==> src/rtl/apb_master_bridge_if.sv <==
// Bundles the command, response and APB signals of apb_master_bridge.
// The master modport is the bridge's view; slave is the requester/APB-target side.
interface apb_master_bridge_if #(
    parameter int DATA_WIDTH = 32,
    parameter int ADDR_WIDTH = 10
);
    logic                  cmd_valid_i;
    logic                  cmd_ready_o;
    logic                  cmd_write_i;
    logic [ADDR_WIDTH+1:0] cmd_addr_i;
    logic [DATA_WIDTH-1:0] cmd_wdata_i;
    logic [3:0]            cmd_strb_i;

    logic                  rsp_valid_o;
    logic                  rsp_ready_i;
    logic [DATA_WIDTH-1:0] rsp_rdata_o;
    logic                  rsp_err_o;
    logic                  rsp_timeout_o;

    logic [ADDR_WIDTH+1:0] paddr_o;
    logic                  psel_o;
    logic                  penable_o;
    logic                  pwrite_o;
    logic [3:0]            pstrb_o;
    logic [DATA_WIDTH-1:0] pwdata_o;
    logic [DATA_WIDTH-1:0] prdata_i;
    logic                  pready_i;
    logic                  pslverr_i;

    modport master (
        input  cmd_valid_i, cmd_write_i, cmd_addr_i, cmd_wdata_i, cmd_strb_i,
        output cmd_ready_o,
        output rsp_valid_o, rsp_rdata_o, rsp_err_o, rsp_timeout_o,
        input  rsp_ready_i,
        output paddr_o, psel_o, penable_o, pwrite_o, pstrb_o, pwdata_o,
        input  prdata_i, pready_i, pslverr_i
    );

    modport slave (
        output cmd_valid_i, cmd_write_i, cmd_addr_i, cmd_wdata_i, cmd_strb_i,
        input  cmd_ready_o,
        input  rsp_valid_o, rsp_rdata_o, rsp_err_o, rsp_timeout_o,
        output rsp_ready_i,
        input  paddr_o, psel_o, penable_o, pwrite_o, pstrb_o, pwdata_o,
        output prdata_i, pready_i, pslverr_i
    );
endinterface

==> src/rtl/apb_master_bridge.sv <==
// Single-outstanding valid/ready command -> APB3/4 SETUP/ACCESS bridge with
// unaligned-address rejection and an ACCESS-phase watchdog.
module apb_master_bridge #(
    parameter int DATA_WIDTH     = 32,
    parameter int ADDR_WIDTH     = 10,
    parameter int TIMEOUT_CYCLES = 256
) (
    input  logic pclk_i,
    input  logic prst_n_i,
    apb_master_bridge_if.master bus
);
    typedef enum logic [1:0] {IDLE, SETUP, ACCESS, RESP} state_t;

    localparam int          TO_LIM  = (TIMEOUT_CYCLES == 0) ? 0 : TIMEOUT_CYCLES - 1;
    localparam logic [15:0] TO_LAST = TO_LIM[15:0];

    state_t                r_state;
    logic [15:0]           r_wdog;
    logic [ADDR_WIDTH+1:0] r_paddr;
    logic                  r_psel;
    logic                  r_penable;
    logic                  r_pwrite;
    logic [3:0]            r_pstrb;
    logic [DATA_WIDTH-1:0] r_pwdata;
    logic                  r_rsp_valid;
    logic [DATA_WIDTH-1:0] r_rsp_rdata;
    logic                  r_rsp_err;
    logic                  r_rsp_timeout;
    logic                  w_timeout;

    assign w_timeout = (TIMEOUT_CYCLES != 0) && (r_wdog == TO_LAST);

    // Gated by reset so the ready output is low while reset is held.
    assign bus.cmd_ready_o   = prst_n_i && (r_state == IDLE);
    assign bus.paddr_o       = r_paddr;
    assign bus.psel_o        = r_psel;
    assign bus.penable_o     = r_penable;
    assign bus.pwrite_o      = r_pwrite;
    assign bus.pstrb_o       = r_pstrb;
    assign bus.pwdata_o      = r_pwdata;
    assign bus.rsp_valid_o   = r_rsp_valid;
    assign bus.rsp_rdata_o   = r_rsp_rdata;
    assign bus.rsp_err_o     = r_rsp_err;
    assign bus.rsp_timeout_o = r_rsp_timeout;

    always_ff @(posedge pclk_i or negedge prst_n_i) begin
        if (!prst_n_i) begin
            r_state       <= IDLE;
            r_wdog        <= '0;
            r_paddr       <= '0;
            r_psel        <= 1'b0;
            r_penable     <= 1'b0;
            r_pwrite      <= 1'b0;
            r_pstrb       <= '0;
            r_pwdata      <= '0;
            r_rsp_valid   <= 1'b0;
            r_rsp_rdata   <= '0;
            r_rsp_err     <= 1'b0;
            r_rsp_timeout <= 1'b0;
        end else begin
            case (r_state)
                IDLE: if (bus.cmd_valid_i) begin
                    if (bus.cmd_addr_i[1:0] != 2'b00) begin
                        r_rsp_valid   <= 1'b1;
                        r_rsp_err     <= 1'b1;
                        r_rsp_timeout <= 1'b0;
                        r_rsp_rdata   <= '0;
                        r_state       <= RESP;
                    end else begin
                        r_paddr  <= bus.cmd_addr_i;
                        r_pwrite <= bus.cmd_write_i;
                        r_pwdata <= bus.cmd_wdata_i;
                        r_pstrb  <= bus.cmd_write_i ? bus.cmd_strb_i : 4'b0000;
                        r_psel   <= 1'b1;
                        r_state  <= SETUP;
                    end
                end
                SETUP: begin
                    r_penable <= 1'b1;
                    r_wdog    <= '0;
                    r_state   <= ACCESS;
                end
                ACCESS: begin
                    // A completing pready takes priority over a simultaneous timeout.
                    if (bus.pready_i) begin
                        r_psel        <= 1'b0;
                        r_penable     <= 1'b0;
                        r_rsp_rdata   <= r_pwrite ? '0 : bus.prdata_i;
                        r_rsp_err     <= bus.pslverr_i;
                        r_rsp_timeout <= 1'b0;
                        r_rsp_valid   <= 1'b1;
                        r_state       <= RESP;
                    end else if (w_timeout) begin
                        r_psel        <= 1'b0;
                        r_penable     <= 1'b0;
                        r_rsp_rdata   <= '0;
                        r_rsp_err     <= 1'b1;
                        r_rsp_timeout <= 1'b1;
                        r_rsp_valid   <= 1'b1;
                        r_state       <= RESP;
                    end else begin
                        r_wdog <= r_wdog + 16'd1;
                    end
                end
                RESP: if (bus.rsp_ready_i) begin
                    r_rsp_valid <= 1'b0;
                    r_state     <= IDLE;
                end
                default: r_state <= IDLE;
            endcase
        end
    end
endmodule

==> src/flat_wrapper.sv <==
// flat-port wrapper written by rule: the top's interface ports become plain ports
module apb_master_bridge_flat 
#(
    parameter int DATA_WIDTH     = 32,
    parameter int ADDR_WIDTH     = 10,
    parameter int TIMEOUT_CYCLES = 256
)
  (pclk_i, prst_n_i, bus_cmd_valid_i, bus_cmd_write_i, bus_cmd_addr_i, bus_cmd_wdata_i, bus_cmd_strb_i, bus_cmd_ready_o, bus_rsp_valid_o, bus_rsp_rdata_o, bus_rsp_err_o, bus_rsp_timeout_o, bus_rsp_ready_i, bus_paddr_o, bus_psel_o, bus_penable_o, bus_pwrite_o, bus_pstrb_o, bus_pwdata_o, bus_prdata_i, bus_pready_i, bus_pslverr_i);
  apb_master_bridge_if #(.DATA_WIDTH(DATA_WIDTH), .ADDR_WIDTH(ADDR_WIDTH)) bus_i ();
  input  logic pclk_i;
  input  logic prst_n_i;
  input wire logic [$bits(bus_i.cmd_valid_i)-1:0] bus_cmd_valid_i;
  input wire logic [$bits(bus_i.cmd_write_i)-1:0] bus_cmd_write_i;
  input wire logic [$bits(bus_i.cmd_addr_i)-1:0] bus_cmd_addr_i;
  input wire logic [$bits(bus_i.cmd_wdata_i)-1:0] bus_cmd_wdata_i;
  input wire logic [$bits(bus_i.cmd_strb_i)-1:0] bus_cmd_strb_i;
  output wire logic [$bits(bus_i.cmd_ready_o)-1:0] bus_cmd_ready_o;
  output wire logic [$bits(bus_i.rsp_valid_o)-1:0] bus_rsp_valid_o;
  output wire logic [$bits(bus_i.rsp_rdata_o)-1:0] bus_rsp_rdata_o;
  output wire logic [$bits(bus_i.rsp_err_o)-1:0] bus_rsp_err_o;
  output wire logic [$bits(bus_i.rsp_timeout_o)-1:0] bus_rsp_timeout_o;
  input wire logic [$bits(bus_i.rsp_ready_i)-1:0] bus_rsp_ready_i;
  output wire logic [$bits(bus_i.paddr_o)-1:0] bus_paddr_o;
  output wire logic [$bits(bus_i.psel_o)-1:0] bus_psel_o;
  output wire logic [$bits(bus_i.penable_o)-1:0] bus_penable_o;
  output wire logic [$bits(bus_i.pwrite_o)-1:0] bus_pwrite_o;
  output wire logic [$bits(bus_i.pstrb_o)-1:0] bus_pstrb_o;
  output wire logic [$bits(bus_i.pwdata_o)-1:0] bus_pwdata_o;
  input wire logic [$bits(bus_i.prdata_i)-1:0] bus_prdata_i;
  input wire logic [$bits(bus_i.pready_i)-1:0] bus_pready_i;
  input wire logic [$bits(bus_i.pslverr_i)-1:0] bus_pslverr_i;
  assign bus_i.cmd_valid_i = bus_cmd_valid_i;
  assign bus_i.cmd_write_i = bus_cmd_write_i;
  assign bus_i.cmd_addr_i = bus_cmd_addr_i;
  assign bus_i.cmd_wdata_i = bus_cmd_wdata_i;
  assign bus_i.cmd_strb_i = bus_cmd_strb_i;
  assign bus_cmd_ready_o = bus_i.cmd_ready_o;
  assign bus_rsp_valid_o = bus_i.rsp_valid_o;
  assign bus_rsp_rdata_o = bus_i.rsp_rdata_o;
  assign bus_rsp_err_o = bus_i.rsp_err_o;
  assign bus_rsp_timeout_o = bus_i.rsp_timeout_o;
  assign bus_i.rsp_ready_i = bus_rsp_ready_i;
  assign bus_paddr_o = bus_i.paddr_o;
  assign bus_psel_o = bus_i.psel_o;
  assign bus_penable_o = bus_i.penable_o;
  assign bus_pwrite_o = bus_i.pwrite_o;
  assign bus_pstrb_o = bus_i.pstrb_o;
  assign bus_pwdata_o = bus_i.pwdata_o;
  assign bus_i.prdata_i = bus_prdata_i;
  assign bus_i.pready_i = bus_pready_i;
  assign bus_i.pslverr_i = bus_pslverr_i;
  apb_master_bridge #(.DATA_WIDTH(DATA_WIDTH), .ADDR_WIDTH(ADDR_WIDTH), .TIMEOUT_CYCLES(TIMEOUT_CYCLES)) u_core (.pclk_i(pclk_i), .prst_n_i(prst_n_i), .bus(bus_i));
endmodule
==> config.mk <==
export PLATFORM = asap7
export DESIGN_NAME = apb_master_bridge_flat
export DESIGN_NICKNAME = d
export VERILOG_FILES = /design/src/rtl/apb_master_bridge_if.sv /design/src/rtl/apb_master_bridge.sv /design/src/flat_wrapper.sv
export SDC_FILE = /design/constraint.sdc
export NUM_CORES = 1
export LEC_CHECK = 0
export BUFFER_PORTS_ARGS = -buffer_cell BUFx2_ASAP7_75t_R
export CORE_MARGIN = 1
export CORE_UTILIZATION = 30
export CORNER = BC
export CTS_CLUSTER_DIAMETER = 25
export DETAILED_ROUTE_END_ITERATION = 10
export PLACE_DENSITY_LB_ADDON = 0.05
export SLEW_MARGIN = 20
export SYNTH_ARGS = -nofsm -noshare
export SYNTH_HDL_FRONTEND = slang
export SYNTH_SLANG_ARGS = --single-unit
==> constraint.sdc <==
# times in ps, capacitances in fF
create_clock -name pclk_i -period 480 [get_ports pclk_i]
set_input_delay 48 -clock pclk_i [delete_from_list [all_inputs] [get_ports pclk_i]]
set_output_delay 48 -clock pclk_i [all_outputs]
set_load 1 [all_outputs]
# == Yosys cells after proc, flatten, opt, wreduce, memory -nomap -nowiden ==
# Index checks and enable logic that the tools add are counted.
# classes
add_sub_neg,1
n_mul,0
n_div,0
n_lt_le_gt_ge,0
n_eq_ne,11
shift,0
n_mux,34
n_bitwise,1
reduce_logical,13
# ops
operator,count
$mux W32,5
$pmux W32 S2,1
$mux W16,2
$pmux W16 S2,1
$add A16 B1 Y16 const B,1
$eq A16 B8 Y1 const B,1
$mux W1,13
$ne A2 B2 Y1 const B,6
$mux W2,5
$reduce_and A3 Y1,3
$pmux W1 S2,4
$pmux W2 S4,1
$reduce_and A4 Y1,2
$reduce_bool A2 Y1,3
$reduce_and A5 Y1,1
$eq A2 B2 Y1 const B,2
$mux W4,1
$ne A3 B2 Y1 const B,1
$pmux W1 S3,1
$reduce_bool A3 Y1,1
$eq A2 B1 Y1 const B,1
$logic_not A2 Y1,1
$reduce_and A2 Y1,1
$logic_and A1 B1 Y1,1
$not A1 Y1,1
# totals
reg_bits,104
latchBits,0
mem_bits_rw,0
rom_bits,0
in_bits,87
wordCells,72
memories,0

# == Longest topological paths before layout ==
# Gate-level depths: netlist (run 1).
# logic_depth
word_depth,4
mapped_depth,7
depth_no_buf,5

# == Least setup slack after synthesis (run 1) ==
# OpenSTA, ideal clock, no wires.
# synth_path
kind,reg-to-reg
from,reg u_core.r_wdog[0]
to,reg u_core.r_wdog[15]
arrival_ps,196.0
t_required_ps,465.4
setup_slack_ps,269.4
path_stages_with_launch,6
n_path_buf,0
synth_period_minus_slack_ps,210.6
cell_sequence,DFFASRHQNx1 -> OR4x2 -> OR4x1 -> OR5x1 -> XOR2x2 -> AND2x4
# synth_between
elab_chain_len,4
elab_cells_between_ends,7
classes_between,add/sub (1); eq/ne (2); mux (3); reduce/logical (1)
# synth_rtl
element,line_no,rtl
from (decl),apb_master_bridge.sv:18,logic [15:0] r_wdog;
from (signal assigned),apb_master_bridge.sv:102,r_wdog <= r_wdog + 16'd1;
$add A16 B1 Y16,apb_master_bridge.sv:102,
$mux W16,apb_master_bridge.sv:93,end else if (w_timeout) begin
$mux W16,apb_master_bridge.sv:85,if (bus.pready_i) begin
$pmux W16 S2,apb_master_bridge.sv:61,case (r_state)
# Parallel ways exist; a longest one is shown, timed or not. The select of a mux whose other input is x is not followed.
# A chain may end at the register's enable or synchronous reset.

# == Worst setup path after layout (run 1) ==
# layout_path
from,reg u_core.r_state[0]
to,"reg u_core.r_rsp_rdata[24], in the netlist u_core.bus.rsp_rdata_o[24]"
# layout_between
elab_chain_len,3
elab_cells_between_ends,8
classes_between,eq/ne (4); mux (1); reduce/logical (3)
# layout_rtl
element,line_no,rtl
from (decl),apb_master_bridge.sv:17,state_t r_state;
from (signal assigned),apb_master_bridge.sv:48,r_state <= IDLE;
from (signal assigned),apb_master_bridge.sv:68,r_state <= RESP;
from (signal assigned),apb_master_bridge.sv:75,r_state <= SETUP;
$eq A2 B2 Y1 or $logic_not A2 Y1 (tied branches),apb_master_bridge.sv:61,
$ne A3 B2 Y1 (no line) (tied with other cells),n/a,
$reduce_and A4 Y1 (no line),n/a,
to (signal assigned),apb_master_bridge.sv:88,r_rsp_rdata <= r_pwrite ? '0 : bus.prdata_i;
to (decl),apb_master_bridge.sv:26,logic [DATA_WIDTH-1:0] r_rsp_rdata;
# Parallel ways exist; a longest one is shown, timed or not.

==> metrics, run 1 <==
Core Region=223 um^2; Worst EP arrival=329 ps; hold endpoint=u_core.bus.rsp_rdata_o[14]; crit path launch type=flop; Period Utilization, post-route=60.8%; register bit total from synthesis=104; DPL Wire Length=1.12 mm; I/O pin count=174; Synthesis Warnings=1; WL final=1.57 mm; GRT Overall Usage=6.62%; WHS Path Cells=2; Clock transition at path regs=25 ps; synthesized area=67.9 um^2; count of final hold-check violations=0; outcome=complete, no violations; compound-gate portion of the synthesized area=17.3%; Final Slew Violations=0; Initial Util=30.5%; CP Max Fanout=34; RSZ-0062 raised after global routing=false; placer congestion estimate=0.529; Worst Hold Launch=bus_prdata_i[14]; Routed M2 length=640 um; most common library cells after synthesis=DFFASRHQNx1 (104), INVx1 (94), AND2x2 (53), AO21x1 (51), AO22x1 (22); Core Rows=55; CTS Sinks=104; M4 wire len=137 um; dpl cell area=86.4 um^2; Post-Synthesis Cells=434; Port-buffer cells=173; Final Setup Violations=0; cts hold-fix bufs=0; first-pass GRT wire length=2.41 mm; setup_tns=0 ps; Clk Latency, worst-skew pair=50 ps; share of cells above drive strength 1=40.2%; n_diodes=0; Reg2Reg Launch Point=u_core.r_state[0]; Critical Path End Type=flop; top-count cell post-synth=DFFASRHQNx1; grt total ovfl=0; largest cells by area after synthesis=DFFASRHQNx1 (58%), AND2x2 (6.8%), AO21x1 (6.6%); M3 WL=695 um; cts repair resizes=0; fill cell count=1202; clock tree root buffer cell=BUFx4; main combinational cell family by area after synthesis=compound AO/OA/AOI/OAI gates; static leakage=38.6 nW; via count=4882; maximum vdd drop=2.79 mV; Simple-Gate Fraction of Synth Area=13.6%; M3 Resource Use GR=12.2%; die area=291 um^2; Pre-antenna DRT Iters=2; Hold Path Class=input pin to flop; Post-synth top flop=DFFASRHQNx1; area grow syn2layout=31.0%; grt peak-use layer=M2; largest net degree at the start of global routing=67; Synth area leader=DFFASRHQNx1; clock skew=3.61 ps; Nets=791; data required time of the critical path=517 ps; vias in the first global route=4705; Die Span Y=17.0 um; Post-route DRC=0; post-synthesis sequential area ratio=58.1%; top-area cell type share of the netlist area=58.1%; Slew HR=52.1%; Vias per Instance=5.96; Reg-to-Reg End=u_core.bus.rsp_rdata_o[24]; critical path class=flop to flop; ANT nets after route=0; Worst Tran Pin Value=153 ps; M4 Usage GRT=2.56%; GR Util M2=15.2%; Min Clock Period, post-route=292 ps; Pwr Density=14000 mW/mm^2; XOR/XNOR share of the synthesized area=1.89%; syn_area_per_cell=0.156 um^2; DIE WIDTH=17.0 um; adder-cell share of the synthesized area=0%; Post-synth ARST share=100%; Iteration-0 DRC Markers=126; FF-to-FF path depth=5; FMAX=3430 MHz; WL/cell=1.92 um; Synth cell types=33; worst reg-to-reg setup slack=188 ps; clock buffer depth=2; H-Tree Level Count=3; Final Cell Area=89.0 um^2; CTS tree=built; Max-cap violations=0; post-CTS setup buffer count=0; CTS Buf Count=9
[how the worst max path moves through the flow]
stage	cells past startpoint	slack [ps]	endpoint	startpoint
floorplan	5	269	u_core.r_wdog[15]	u_core.r_wdog[0]
global placement	5	200	u_core.bus.rsp_rdata_o[30]	u_core.r_state[0]
detailed placement	5	196	u_core.bus.rsp_rdata_o[27]	u_core.r_state[0]
CTS	5	192	u_core.bus.rsp_rdata_o[27]	u_core.r_state[0]
global route	5	174	u_core.bus.rsp_rdata_o[24]	u_core.r_state[0]
finish	5	188	u_core.bus.rsp_rdata_o[24]	u_core.r_state[0]
[layer usage]
metal,vias up,part of all wire (%)
M7,-,0
M2,2682,41
M3,262,44
M5,0,6.4
M4,110,8.7
M1,1828,-
M6,0,0
[report_power, final]
| group | switching [mW] | internal (mW) |
|---|---|---|
| combinational | 0.253 | 0.260 |
| sequential | 0.0609 | 0.478 |
| clock | 0.122 | 0.0693 |
[cell type report]
type	count	area, um^2	area share, %
flip-flops and latches	104	39.4	44.3
multi-input cells	213	22.3	25.1
repair buffers	177	13.2	14.8
tie cells	104	4.55	5.11
inverters	95	4.17	4.69
well taps	110	3.21	3.60
clock buffers	10	1.15	1.29
clock inverters	6	0.991	1.11
[layout by cell type, fill, tap and decap left out, types with 3 or more instances in the layout]
| cell type | n |
|---|---|
| XOR2x2 | 7 |
| OR4x1 | 5 |
| BUFx4 | 9 |
| AOI21x1 | 4 |
| OAI21x1 | 6 |
| AND3x1 | 9 |
| AO21x1 | 51 |
| OR2x2 | 4 |
| AND2x2 | 53 |
| INVx1 | 94 |
| TIEHIx1 | 104 |
| AO22x2 | 10 |
| OR3x1 | 6 |
| OR4x2 | 3 |
| OA211x2 | 6 |
| NOR2x1 | 3 |
| NAND2x1 | 3 |
| BUFx2 | 173 |
| AND4x1 | 6 |
| AO22x1 | 22 |
| DFFASRHQNx1 | 104 |
| OR5x1 | 3 |
| OA21x2 | 3 |
[kinds of logic after synthesis]
family	count (synthesis)
simple gates	98
flops	104
buf+inv	116
compound gates	107
other cells	1
xor+xnor	8
[through the flow]
step	hold WS, ps	power, mW	setup slack (ps)	instances	utilization [%]
floorplan	31.1	0.882	269	537	-
global placement	39.9	1.07	200	801	38.8
detailed placement	39.7	1.07	196	801	38.8
CTS	3.29	1.26	192	817	39.7
global route	1.50	1.30	174	819	39.9
finish	5.43	1.24	188	819	39.9
[critical path: stages (launching register included)]
cell and delay, ps:
DFFASRHQNx1 86, INVx2 17, OR3x1 42, AO21x2 39, NAND3x2 47, AO22x2 32
[state kept, by name, summed over array words and instances, names as in the netlist]
signal,cells
u_core.bus.rsp_timeout_o,1
u_core.bus.rsp_err_o,1
u_core.bus.penable_o,1
u_core.r_wdog,16
u_core.bus.pstrb_o,4
u_core.bus.pwdata_o,32
u_core.bus.rsp_valid_o,1
u_core.r_state,2
u_core.bus.paddr_o,12
u_core.bus.psel_o,1
u_core.bus.pwrite_o,1
u_core.bus.rsp_rdata_o,32
No activity file was read; power rests on OpenSTA's default activity.
==> run 2: changes to the inputs <==
==> constraint.sdc (replaced) <==
# times in ps, capacitances in fF
create_clock -name pclk_i -period 305 [get_ports pclk_i]
set_input_delay 30.5 -clock pclk_i [delete_from_list [all_inputs] [get_ports pclk_i]]
set_output_delay 30.5 -clock pclk_i [all_outputs]
set_load 1 [all_outputs]
==> metrics, run 2 (synthesis results as in run 1) <==
static leakage=43.5 nW (+13%); register area=39.4 um^2 (unchanged); worst reg-to-reg setup slack=65 ps (-123 ps); Iteration-0 DRC Markers=99 (-21%); DIE WIDTH=17.0 um (unchanged); share of cells above drive strength 1=48.2% (+8.0 points); multi-input logic area=22.3 um^2 (unchanged); Final Worst Setup Slack=65.4 ps (-123 ps); crit-path cells=INVx2, OR3x1, AO21x2, NAND3x2, AO22x2; n_diodes=0 (unchanged); Worst path max stage delay=49 ps (-36 ps); Hold Path Class=input pin to flop; Cells after DPL=809 (+1.0%); Core Region=223 um^2 (unchanged); ANT nets after route=0 (unchanged); Worst Tran Pin Value=140 ps (-13.7 ps); Core Rows=55 (unchanged); hold endpoint=u_core.bus.rsp_rdata_o[30]; fill cell count=1193 (-0.75%); first-pass GRT wire length=2.54 mm (+5.4%); CTS tree=built; Routed M2 length=649 um (+1.4%); clock tree root buffer cell=BUFx4; data required time of the critical path=341 ps (-176 ps); area grow syn2layout=42.5%; M3 WL=759 um (+9.2%); Final Slew Violations=0 (unchanged); M4 wire len=155 um (+13%); Post-route DRC=0 (unchanged); maximum vdd drop=4.62 mV (+66%); CP max stage cell=NAND3x2; Min Clock Period, post-route=240 ps (-52.3 ps); I/O pin count=174 (unchanged); cts repair resizes=0 (unchanged); Critical Path End Type=flop; die area=291 um^2 (unchanged); largest net degree at the start of global routing=50 (-25%); critical path class=flop to flop; CP Max Fanout=34 (unchanged); via count=5370 (+10%); Port-buffer cells=173 (unchanged); H-Tree Level Count=3 (unchanged); Reg2Reg Launch Point=u_core.r_state[0]; WL/cell=1.78 um (-7.5%); commonest non-fill, non-tap cell in the layout=BUFx2; crit path launch type=flop; Period Utilization, post-route=78.6% (+18 points); Worst EP arrival=276 ps (-53 ps); Vias per Instance=5.78 (-3.0%); Final Setup Violations=0 (unchanged); Clk Latency, worst-skew pair=50 ps (about the same); Slew HR=56.3% (+4.3 points); Worst Hold Launch=bus_prdata_i[30]; Pwr Density=20700 mW/mm^2 (+48%); commonest non-fill, non-tap cells in the layout=BUFx2 (277), DFFASRHQNx1 (104), TIEHIx1 (104); grt total ovfl=0 (unchanged); Initial Util=30.5% (unchanged); Die Span Y=17.0 um (unchanged); CTS Buf Count=9 (unchanged); pre-CTS setup slack=68.7 ps (-128 ps); RSZ-0062 raised after global routing=false; fin cells=929 (+13%); Max-cap violations=0 (unchanged); FMAX=4170 MHz (+22%); vias in the first global route=5102 (+8.4%); clock buffer depth=2 (unchanged); Reg-to-Reg End=u_core.bus.rsp_rdata_o[30]; CTS Sinks=104 (unchanged); outcome=complete, no violations; WL final=1.65 mm (+4.9%); placer congestion estimate=0.530 (+0.11%); post-CTS setup buffer count=0 (unchanged); GRT Overall Usage=6.95% (+0.33 points); clock skew=3.43 ps (-0.176 ps); DPL Wire Length=1.18 mm (+5.3%); FF-to-FF path depth=5 (unchanged); Clock transition at path regs=22 ps (-3 ps); Hold WS=3.68 ps (-1.75 ps); Nets=901 (+14%); WHS Path Cells=3 (+1); count of final hold-check violations=0 (unchanged); cts hold-fix bufs=80 (+80); Pre-antenna DRT Iters=4 (+2); setup_tns=0 ps (unchanged)
==> run 2: cell count changes in the layout (fill, tap and decap cells not counted), sizes merged <==
cell     before  now
BUF         187  298
CKINVDC       2    1
==> run 2: area by class of cell <==
class | count | area share (%)
flip-flops and latches | 104 | 40.7
multi-input cells | 213 | 23.1
repair buffers | 287 | 21.8
tie cells | 104 | 4.70
inverters | 95 | 4.31
well taps | 110 | 3.31
clock buffers | 11 | 1.37
clock inverters | 5 | 0.678
==> run 2: power by group <==
group | switching [mW] | total (mW) | internal (mW)
logic | 0.431 | 0.868 | 0.438
registers | 0.0772 | 0.829 | 0.752
clock network | 0.182 | 0.301 | 0.120
total | 0.689 | 2.00 | 1.31
==> run 2: worst max-delay path by stage <==
stage / start / to / depth (start not counted)
floorplan: u_core.r_wdog[0] / u_core.r_wdog[15] / 5
global placement: u_core.r_state[0] / u_core.bus.rsp_rdata_o[18] / 5
global route: u_core.r_state[0] / u_core.bus.rsp_rdata_o[30] / 5
CTS: u_core.r_state[0] / u_core.bus.rsp_rdata_o[30] / 5
detailed placement: u_core.r_state[0] / u_core.bus.rsp_rdata_o[14] / 5
finish: u_core.r_state[0] / u_core.bus.rsp_rdata_o[30] / 5
==> run 2: per-layer routing <==
metal | vias to the layer above | global-route usage (%) | part of all wire [%]
M4 | 105 | 2.30 | 9.4
M7 | - | 0 | 0
M3 | 314 | 13.1 | 46
M2 | 2902 | 16.0 | 39
M5 | 0 | 2.97 | 5.2
M6 | 0 | 0 | 0
M1 | 2049 | - | -
==> run 2: stage by stage <==
step | total power, mW | cell area (um^2) | utilization, %
floorplan | 1.39 | 72.4 | -
global placement | 1.69 | 87.2 | 39.1
finish | 2.00 | 96.8 | 43.4
global route | 2.09 | 96.8 | 43.4
detailed placement | 1.69 | 87.2 | 39.1
CTS | 2.02 | 95.0 | 42.6
==> run 2: critical path, delay by kind of cell, from the launching register on <==
| family | cells | cell delay [ps] |
|---|---|---|
| AND/OR/NAND/NOR | 2 | 89 |
| AO/OA/AOI/OAI | 2 | 71 |
| flip-flops | 1 | 48 |
| buffers and inverters | 1 | 10 |
==> run 3: changes to the inputs <==
==> constraint.sdc (replaced) <==
# times in ps, capacitances in fF
create_clock -name pclk_i -period 210 [get_ports pclk_i]
set_input_delay 21 -clock pclk_i [delete_from_list [all_inputs] [get_ports pclk_i]]
set_output_delay 21 -clock pclk_i [all_outputs]
set_load 1 [all_outputs]
==> metrics, run 3 (synthesis results as in run 1) <==
Final Slew Violations=0 (unchanged); Iteration-0 DRC Markers=133 (+34%); CTS Buf Count=9 (unchanged); die area=291 um^2 (unchanged); FMAX=4850 MHz (+16%); WL/cell=1.74 um (-2.1%); CTS tree=built; area grow syn2layout=48.3%; count of final hold-check violations=0 (unchanged); cts repair resizes=0 (unchanged); I/O pin count=174 (unchanged); Worst Tran Pin Value=120 ps (-19.5 ps); Final Setup Violations=0 (unchanged); CTS Sinks=104 (unchanged); Nets=950 (+5.4%); Initial Util=30.5% (unchanged); first-pass GRT wire length=2.67 mm (+4.8%); critical path class=flop to flop; Hold Path Class=input pin to async pin; Core Region=223 um^2 (unchanged); clock tree root buffer cell=BUFx4; commonest non-fill, non-tap cells in the layout=BUFx2 (313), DFFASRHQNx1 (104), TIEHIx1 (104); Pwr Density=29100 mW/mm^2 (+41%); dpl cell area=88.5 um^2 (+1.5%); DIE WIDTH=17.0 um (unchanged); Core Rows=55 (unchanged); Die Span Y=17.0 um (unchanged); largest net degree at the start of global routing=56 (+12%); H-Tree Level Count=3 (unchanged); clock buffer depth=2 (unchanged); Slew HR=62.4% (+6.1 points); Min Clock Period, post-route=206 ps (-33.3 ps); n_diodes=0 (unchanged); share of cells above drive strength 1=51.2% (+2.9 points); RSZ-0062 raised after global routing=false; Final Cell Area=101 um^2 (+4.1%); GRT Overall Usage=7.22% (+0.27 points); outcome=complete, no violations; Worst EP arrival=245 ps (-31 ps); data required time of the critical path=249 ps (-93 ps); maximum vdd drop=6.23 mV (+35%); grt total ovfl=0 (unchanged); Max-cap violations=0 (unchanged); ANT nets after route=0 (unchanged); Period Utilization, post-route=98.3% (+20 points); fill cell count=1219 (+2.2%); Critical Path End Type=flop; Port-buffer cells=173 (unchanged); WL final=1.70 mm (+3.1%); placer congestion estimate=0.535 (+0.85%); clock skew=4.75 ps (+1.32 ps); static leakage=46.8 nW (+7.7%); commonest non-fill, non-tap cell in the layout=BUFx2; Tot Pwr=2.93 mW (+46%); CP Max Fanout=7 (-79%); post-CTS setup buffer count=0 (unchanged); Pre-antenna DRT Iters=3 (-1); vias in the first global route=5473 (+7.3%); Clock transition at path regs=24 ps (+2 ps); Vias per Instance=5.73 (-0.87%); DPL Wire Length=1.17 mm (-0.66%); Clk Latency, worst-skew pair=51 ps (about the same); setup_tns=0 ps (unchanged); Post-route DRC=0 (unchanged); crit path launch type=flop; via count=5604 (+4.4%)
## run 3: per-stage QoR
stage	utilization, %	cells	hold WS (ps)	setup WS, ps
5_1_grt	45.2	978	-0.00393	1.06
2_1_floorplan	-	537	4.10	1.48
3_5_place_dp	39.7	822	34.7	8.38
6_report	45.2	978	1.77	3.65
4_1_cts	44.6	961	0.0795	4.13
3_3_place_gp	39.7	822	34.7	9.00
## run 3: repair_timing
action,CTS,global route
hold buffers,123,17
endpoints found under the setup margin,0,0
hold endpoints to repair,136,17
## run 3: area by class of cell
class | count | area, um^2 | area share (%)
Sequential cell | 104 | 39.4 | 39.1
Timing Repair Buffer | 336 | 25.1 | 24.9
Multi-Input combinational cell | 213 | 22.3 | 22.1
Tie cell | 104 | 4.55 | 4.52
Inverter | 95 | 4.17 | 4.14
Tap cell | 110 | 3.21 | 3.18
Clock inverter | 7 | 1.08 | 1.07
Clock buffer | 9 | 0.919 | 0.912
## run 3: final timing paths
check / startpoint / end / slack [ps] / cells after the start
hold / removal: prst_n_i / u_core.bus.pwdata_o[21] / 2 / 3
setup reg to reg: u_core.r_wdog[3] / u_core.r_wdog[15] / 4 / 5
hold reg to reg: u_core.bus.rsp_timeout_o / u_core.bus.rsp_timeout_o / 40 / 1
max in group asynchronous: prst_n_i / u_core.r_wdog[10] / 165 / 3
min in group pclk_i: bus_cmd_addr_i[7] / u_core.bus.paddr_o[7] / 4 / 4
setup / recovery: u_core.r_wdog[3] / u_core.r_wdog[15] / 4 / 5
## run 3: worst max-delay path, stage by stage, from the launching register on
cell and delay (ps):
DFFASRHQNx1 49, OR4x2 41, OR4x1 29, OR5x1 35
XOR2x2 26, AND2x4 13
## run 3: routing by layer
metal	GRT usage (%)	wire (um)	vias up
M7	0	0	-
M6	0	0	0
M5	2.45	77	0
M4	2.71	155	101
M3	13.7	786	300
M2	16.8	682	3057
M1	-	-	2146
## run 3: power breakdown
part | switching (mW) | total, mW | internal, mW
sequential | 0.105 | 1.20 | 1.09
combinational | 0.646 | 1.33 | 0.682
clock | 0.275 | 0.404 | 0.129
total | 1.03 | 2.93 | 1.90
